===== config.mk =====
export PLATFORM = ihp-sg13g2
export DESIGN_NAME = mult_share_arbiter
export DESIGN_NICKNAME = d
export VERILOG_FILES = /design/src/rtl/mult_share_pkg.sv /design/src/rtl/mult_share_arbiter_rr_arbiter2.sv /design/src/rtl/mult_share_arbiter.sv
export SDC_FILE = /design/constraint.sdc
export NUM_CORES = 1
export LEC_CHECK = 0
export ABC_CLOCK_PERIOD_IN_PS = 1050
export BUFFER_PORTS_ARGS = -buffer_cell sg13g2_buf_1
export CORE_ASPECT_RATIO = 1.1
export CORE_MARGIN = 22
export CORE_UTILIZATION = 48
export CTS_BUF_LIST = sg13g2_buf_8
export DETAILED_ROUTE_END_ITERATION = 8
export HOLD_SLACK_MARGIN = 0.02
export PLACE_DENSITY_LB_ADDON = 0.15
export SETUP_SLACK_MARGIN = 0.2
export SYNTH_ARGS = -nofsm -noshare
export SYNTH_HDL_FRONTEND = slang
export SYNTH_HIERARCHICAL = 1
export SYNTH_SLANG_ARGS = --single-unit
export TNS_END_PERCENT = 100

===== constraint.sdc =====
create_clock -name clk -period 1.05 [get_ports clk]
set_clock_uncertainty 0.2 [all_clocks]
set_input_delay 0.21 -clock clk [delete_from_list [all_inputs] [get_ports clk]]
set_output_delay 0.21 -clock clk [all_outputs]
set_load 0.02 [all_outputs]

===== src/rtl/mult_share_pkg.sv =====
// Shared types and defaults for the two-requester multiplier arbiter.
package mult_share_pkg;

    typedef enum logic [1:0] {
        IDLE    = 2'd0,
        LAUNCH  = 2'd1,
        WAIT    = 2'd2,
        RESPOND = 2'd3
    } state_t;

    localparam logic REQ0 = 1'b0;
    localparam logic REQ1 = 1'b1;

    localparam int DEF_N       = 4;
    localparam int DEF_TIMEOUT = 16;

endpackage


===== src/rtl/mult_share_arbiter_rr_arbiter2.sv =====
// Two-way round-robin grant: a lone requester wins outright, a tie goes to
// whichever requester was not granted last.
module rr_arbiter2
    import mult_share_pkg::*;
(
    input  logic [1:0] valid,
    input  logic       last_grant,
    output logic [1:0] grant
);

    // One-hot grant selection from the current valids and the last winner
    always_comb begin
        grant = 2'b00;
        if (valid == 2'b11) begin
            grant = (last_grant == REQ1) ? 2'b01 : 2'b10;
        end else begin
            grant = valid;
        end
    end

endmodule


===== src/rtl/mult_share_arbiter.sv =====
// Arbitrates two requesters onto one shared multiplier: accepts an operand
// pair, launches the multiplier with a single start pulse, waits for finish
// under a watchdog, then pulses the result back to the requester that won.
module mult_share_arbiter
    import mult_share_pkg::*;
#(
    parameter int N       = DEF_N,
    parameter int TIMEOUT = DEF_TIMEOUT
) (
    input  logic           clk,
    input  logic           reset,
    input  logic           req0_valid,
    input  logic [N-1:0]   req0_a,
    input  logic [N-1:0]   req0_b,
    output logic           req0_ready,
    input  logic           req1_valid,
    input  logic [N-1:0]   req1_a,
    input  logic [N-1:0]   req1_b,
    output logic           req1_ready,
    output logic           rsp0_valid,
    output logic           rsp1_valid,
    output logic [2*N-1:0] rsp_product,
    output logic           rsp_error,
    output logic           mul_start,
    output logic [N-1:0]   mul_a,
    output logic [N-1:0]   mul_b,
    input  logic           mul_finish,
    input  logic [2*N-1:0] mul_product,
    output logic           busy
);

    localparam int            CW       = $clog2(TIMEOUT);
    localparam logic [CW-1:0] CNT_LAST = CW'(TIMEOUT - 1);

    state_t         state;
    logic [N-1:0]   op_a;
    logic [N-1:0]   op_b;
    logic [2*N-1:0] product_q;
    logic           error_q;
    logic           owner;
    logic           last_grant;
    logic [CW-1:0]  wd_cnt;
    logic [1:0]     grant;
    logic           accept;

    rr_arbiter2 u_arb (
        .valid      ({req1_valid, req0_valid}),
        .last_grant (last_grant),
        .grant      (grant)
    );

    assign req0_ready = (state == IDLE) & grant[REQ0];
    assign req1_ready = (state == IDLE) & grant[REQ1];
    assign accept     = req0_ready | req1_ready;

    assign mul_start   = (state == LAUNCH);
    assign mul_a       = op_a;
    assign mul_b       = op_b;
    assign busy        = (state != IDLE);
    assign rsp0_valid  = (state == RESPOND) & (owner == REQ0);
    assign rsp1_valid  = (state == RESPOND) & (owner == REQ1);
    assign rsp_product = product_q;
    assign rsp_error   = error_q;

    // Sequencer: accept, launch, wait for finish or watchdog, respond
    always_ff @(posedge clk) begin
        if (reset) begin
            state      <= IDLE;
            op_a       <= '0;
            op_b       <= '0;
            product_q  <= '0;
            error_q    <= 1'b0;
            owner      <= REQ0;
            last_grant <= REQ1;
            wd_cnt     <= '0;
        end else begin
            case (state)
                IDLE: begin
                    if (accept) begin
                        op_a       <= grant[REQ1] ? req1_a : req0_a;
                        op_b       <= grant[REQ1] ? req1_b : req0_b;
                        owner      <= grant[REQ1] ? REQ1 : REQ0;
                        last_grant <= grant[REQ1] ? REQ1 : REQ0;
                        state      <= LAUNCH;
                    end
                end
                LAUNCH: begin
                    wd_cnt <= '0;
                    state  <= WAIT;
                end
                WAIT: begin
                    // finish takes priority over a watchdog expiring the same cycle
                    if (mul_finish) begin
                        product_q <= mul_product;
                        error_q   <= 1'b0;
                        state     <= RESPOND;
                    end else if (wd_cnt == CNT_LAST) begin
                        product_q <= '0;
                        error_q   <= 1'b1;
                        state     <= RESPOND;
                    end else begin
                        wd_cnt <= wd_cnt + CW'(1);
                    end
                end
                RESPOND: begin
                    state <= IDLE;
                end
                default: begin
                    state <= IDLE;
                end
            endcase
        end
    end

endmodule

==> results.ini, run 1 <==
[critical_path]
critPathCaptureType = flip-flop
r2r-start = last_grant
crit_path_max_fanout = 8
start_kind = flip-flop
crit_arrival_ns = 0.99
crit_slowest_cell = dfrbpq_2
slowest_delay_ns = 0.19
rrSetupSlack_ns = -0.14
crit_top_cell = buf_2
cp_cell_sequence = buf_2, a21oi_2, buf_2, or2_1, buf_8, a21oi_1, nor3_1
required_ns = 0.86
worstSetupPathType = reg2reg
timing.rr.end = mul_b[2]
ff2ff_path_depth = 7

[final_layout]
fillers = 202
drive_above_1_share_pct = 40.3
area_delta_synth_final_pct = 63.5
multiInputGateArea_mm2 = 0.00133
seq_area_mm2 = 0.00126
final_nets = 316
num_antenna_cells = 0

[yosys]
yosys.area.top_type = dfrbpq_1
synthesis.area_mm2 = 0.00266
synth_warnings = 4
syn_inst = 160
synth_area_leaders = dfrbpq_1 (46%), mux2_1 (9.6%), nor3_1 (6.5%), a21oi_1 (6.1%), a21oi_2 (3.3%)
synth_top_area_share_pct = 46.1
yosys_register_bits = 25
synth-seq-area-share_pct = 46.1
ys_types = 31
synthFlopType = dfrbpq_1
syn_area_per_cell_um2 = 16.6
synthTopCellsByCount = dfrbpq_1 (25), nor3_1 (19), a21oi_1 (18)
synth_most_common_cell = dfrbpq_1

[power]
pwr_density_cell_mw_per_mm2 = 656
cellLeakagePower_nw = 108
irDropWorstVdd_uv = 7110
fin_total_pwr_mw = 2.85

[worst_hold_path]
worstHoldEndpoint = mul_a[0]
hp-class = reg2reg
whs_path_depth = 2
min-delay-start = mul_a[0]

[grt]
grt_pass1_wl_mm = 9.66
overflow = 0
grt_pass1_vias = 1457
grt_start_max_net_pins = 9
grt.total_usage_pct = 6.38
antenna_found_initial = 0

[routing]
drc_errors = 0
dr.pass1.iters = 4
routed_wl_mm = 6.65
vias = 1511
wire_per_inst_um = 23.1
first_iter_violations = 95
drtAntennaViolNets = 0
vias_per_cell = 5.25

[sta]
rsz0062_at_grt = yes
whs_ns = 0.104
relSlewSlack_pct = 92.3
worstMarginPinSlew_ns = 0.193
drv_fanout = 0
finalCritPeriodShare_pct = 113
finalMaxSlewViolations = 0
finalSetupViolCount = 27
max_freq_ghz = 0.843
fin_setup_tns_ns = -1.77
fin_ws_ns = -0.137
final-hold-violation-count = 0
min_period_ns = 1.19

[cts]
cts_hold_buf = 0
cts_buffer_depth = 2
cts_sinks = 25
htreeDepth = 2
numCtsBuffers = 5
clk_pin_slew_ns = 0.03
insertion_delay_ns = 0.14
cts_root_buf = buf_8
cts_tree = built

[placement]
pre_cts_ws_ns = -0.170
gp_congestion = 0.548
dp_hpwl_mm = 4.77
io_buffer_count = 51

[outcome]
status = finished, violations left
violations = negative setup slack

[floorplan]
nWellTaps = 0
die_h_um = 122
num_rows = 20
start_util_pct = 49.8
ioPinCount = 52
die_width_um = 115
dieArea_mm2 = 0.0140
coreArea_mm2 = 0.00533

[flow_run]
cap_violations = 0

==> per-layer routing <==
layer	wire length [um]	up-vias	share of wire, %	GRT usage, %
Metal3	2530	41	38	8.60
Metal4	230	0	3.5	0
Metal2	3890	669	59	18.2
Metal5	0	-	0	0
Metal1	-	801	-	-
==> state kept, by name (all words and copies together), names as in the netlist <==
register and count:
state 2, wd_cnt 4, mul_a 4, rsp_error 1, rsp_product 8, owner 1
last_grant 1, mul_b 4
==> power breakdown <==
group	switching [mW]	internal [mW]	total, mW
clock	0.233	0.360	0.593
sequential	0.0549	1.42	1.48
combinational	0.341	0.437	0.779
==> worst max path at each step <==
stage                           endpoint        from  cells past startpoint  slack [ns]
after floorplan           rsp_product[1]    state[1]                      4        0.04
after global placement          mul_b[1]  req1_valid                      7       -0.14
after detailed placement        mul_b[1]  req1_valid                      7       -0.17
after CTS                     req0_ready  last_grant                      6       -0.11
after global routing            mul_b[0]  last_grant                      7       -0.18
final                           mul_b[2]  last_grant                      7       -0.14
==> layout by cell type (no fill, tap or decap), types with 6 or more instances in the layout <==
cell	synthesis	final
dfrbpq_2	0	21
nand2_1	11	9
buf_2	2	13
a21oi_1	18	10
a21oi_2	6	14
nor3_1	19	7
o21ai_1	6	6
nor3_2	0	12
buf_8	3	36
nand3_1	8	8
mux2_1	14	14
buf_1	2	61
inv_1	15	11
tiehi	1	25
==> through the flow <==
step	cells	instance area [um^2]	util [%]
after floorplan	184	2970	-
after global placement	254	3480	65.2
after detailed placement	254	3480	65.2
after CTS	272	4090	76.7
after global routing	288	4340	81.4
final	288	4340	81.4
==> layout make-up <==
type / count / share of cell area [%]
Multi-Input combinational cell: 108 / 30.7
Timing Repair Buffer: 106 / 30.1
Sequential cell: 25 / 29.1
Tie cell: 25 / 4.18
Inverter: 16 / 2.84
Clock buffer: 5 / 2.72
Clock inverter: 3 / 0.376
==> timing repair <==
| item | 4_1_cts | 5_1_grt |
|---|---|---|
| resized for setup | 71 | 22 |
| setup buffers | 10 | 16 |
| setup endpoints to repair | 47 | 41 |
| pin swaps | 10 | 10 |
==> cell families (layout without fill, tap and decap cells) <==
family	Yosys count	in the layout	synth area share (%)
other cells	1	25	0.273
mux	16	16	11.1
compound gates	31	31	12.0
simple gates	61	61	21.7
flops	25	25	46.1
buf+inv	26	130	8.88
==> worst max-delay path: cells and delay by family, from the launching register on <==
family                 cells  cell delay, ns
AOI/OAI and AO/OA          2            0.13
and+or+nand+nor            2            0.23
DFF                        1            0.19
buffers and inverters      3            0.28
(Power assumes the default switching activity.)
==> run 2, diff against run 1 <==
Settings changed: CORE_UTILIZATION 48 to 47, CTS_BUF_LIST sg13g2_buf_8 to unset.
==> results.ini, run 2 (synthesis results as in run 1) <==
[placement]
io_buffer_count = 51
pre_cts_ws_ns = -0.176
dp_hpwl_mm = 4.70
gp_congestion = 0.552

[flow_run]
cap_violations = 0

[sta]
min_period_ns = 1.24
finalCritPeriodShare_pct = 118
max_freq_ghz = 0.806
rsz0062_at_grt = yes
worstMarginPinSlew_ns = 0.181
relSlewSlack_pct = 92.8
fin_setup_tns_ns = -2.22
finalMaxSlewViolations = 0
drv_fanout = 0
finalSetupViolCount = 27
fin_ws_ns = -0.191
final-hold-violation-count = 0

[cts]
cts_sinks = 25
cts_hold_buf = 0
insertion_delay_ns = 0.20
htreeDepth = 2
cts_tree = built
cts_root_buf = buf_4
clk_pin_slew_ns = 0.05
numCtsBuffers = 5
cts_buffer_depth = 2

[floorplan]
ioPinCount = 52
die_width_um = 116
die_h_um = 123
dieArea_mm2 = 0.0142
start_util_pct = 49.1
nWellTaps = 0
coreArea_mm2 = 0.00541
num_rows = 20

[power]
irDropWorstVdd_uv = 4970
cellLeakagePower_nw = 109
pwr_density_cell_mw_per_mm2 = 617
fin_total_pwr_mw = 2.66

[routing]
metal2_length_mm = 3.84
routed_wl_mm = 6.50
vias_per_cell = 5.12
drc_errors = 0
drtAntennaViolNets = 0
wire_per_inst_um = 22.4
dr.pass1.iters = 5
vias = 1484
dr_wl_metal4_um = 149
first_iter_violations = 86
wl_metal3_mm = 2.51

[critical_path]
worstSetupPathType = reg2out
crit_arrival_ns = 0.83
crit_path_max_fanout = 2
required_ns = 0.64
start_kind = flip-flop
critPathCaptureType = output port

[final_layout]
largest_register_ff_count = 8
mostFrequentLayoutCell = buf_1
area_delta_synth_final_pct = 62.0
fillers = 223
drive_above_1_share_pct = 37.9
num_antenna_cells = 0
final_cell_mix = buf_1 (64), buf_8 (28), tiehi (25)
final_nets = 318

[worst_hold_path]
hp-class = in2reg

[grt]
grt_pass1_wl_mm = 10.2
grt_pass1_vias = 1550
grt.total_usage_pct = 6.45
grt_start_max_net_pins = 9
antenna_found_initial = 0
overflow = 0

[outcome]
violations = negative setup slack
status = finished, violations left

run 2: per-layer routing:
layer	vias up	GRT usage [%]	share of wire, %
Metal3	18	8.86	39
Metal5	-	0	0
Metal1	807	-	-
Metal4	0	0	2.3
Metal2	659	18.2	59
run 2: path summary, 6_finish.rpt:
| kind | start | end | slack, ns | cells past startpoint |
|---|---|---|---|---|
| setup / recovery | last_grant | req0_ready | -0.19 | 6 |
| hold / removal | reset | owner | 0.04 | 2 |
| setup reg to reg | last_grant | mul_b[0] | -0.16 | 7 |
| hold reg to reg | mul_b[2] | mul_b[2] | 0.11 | 2 |
run 2: critical path, cell delays in order, from the launching register on:
cell and delay [ns]:
dfrbpq_2 0.20, nand2b_1 0.07, and2_2 0.10, buf_2 0.07, inv_2 0.03, nor2_2 0.07
buf_8 0.09
run 2: power breakdown:
group	internal, mW	total (mW)	switching [mW]
Clock	0.185	0.399	0.214
Sequential	1.41	1.46	0.0481
Combinational	0.456	0.796	0.340
run 2: layout make-up:
| type | count | area [um^2] | area share [%] |
|---|---|---|---|
| timing repair buffer | 108 | 1330 | 30.9 |
| multi-input combinational | 108 | 1330 | 30.8 |
| sequential | 25 | 1260 | 29.3 |
| tie | 25 | 181 | 4.22 |
| inverter | 16 | 116 | 2.70 |
| clock buffer | 5 | 72.6 | 1.69 |
| clock inverter | 3 | 16.3 | 0.379 |
run 2: through the flow:
step / hold WS [ns] / util [%] / std cells / area (um^2)
6_report: 0.0394 / 79.6 / 290 / 4300
5_1_grt: 0.0427 / 79.6 / 290 / 4300
4_1_cts: 0.0347 / 78.1 / 286 / 4220
3_5_place_dp: 0.0806 / 64.0 / 251 / 3460
3_3_place_gp: 0.0784 / 64.0 / 251 / 3460
2_1_floorplan: 0.0954 / - / 184 / 2970
run 2: what timing repair did:
action,CTS,global route
endpoints found under the setup margin,48,48
pin swaps,10,5
resized for setup,73,10
setup buffers,27,4
hold endpoints to repair,0,0
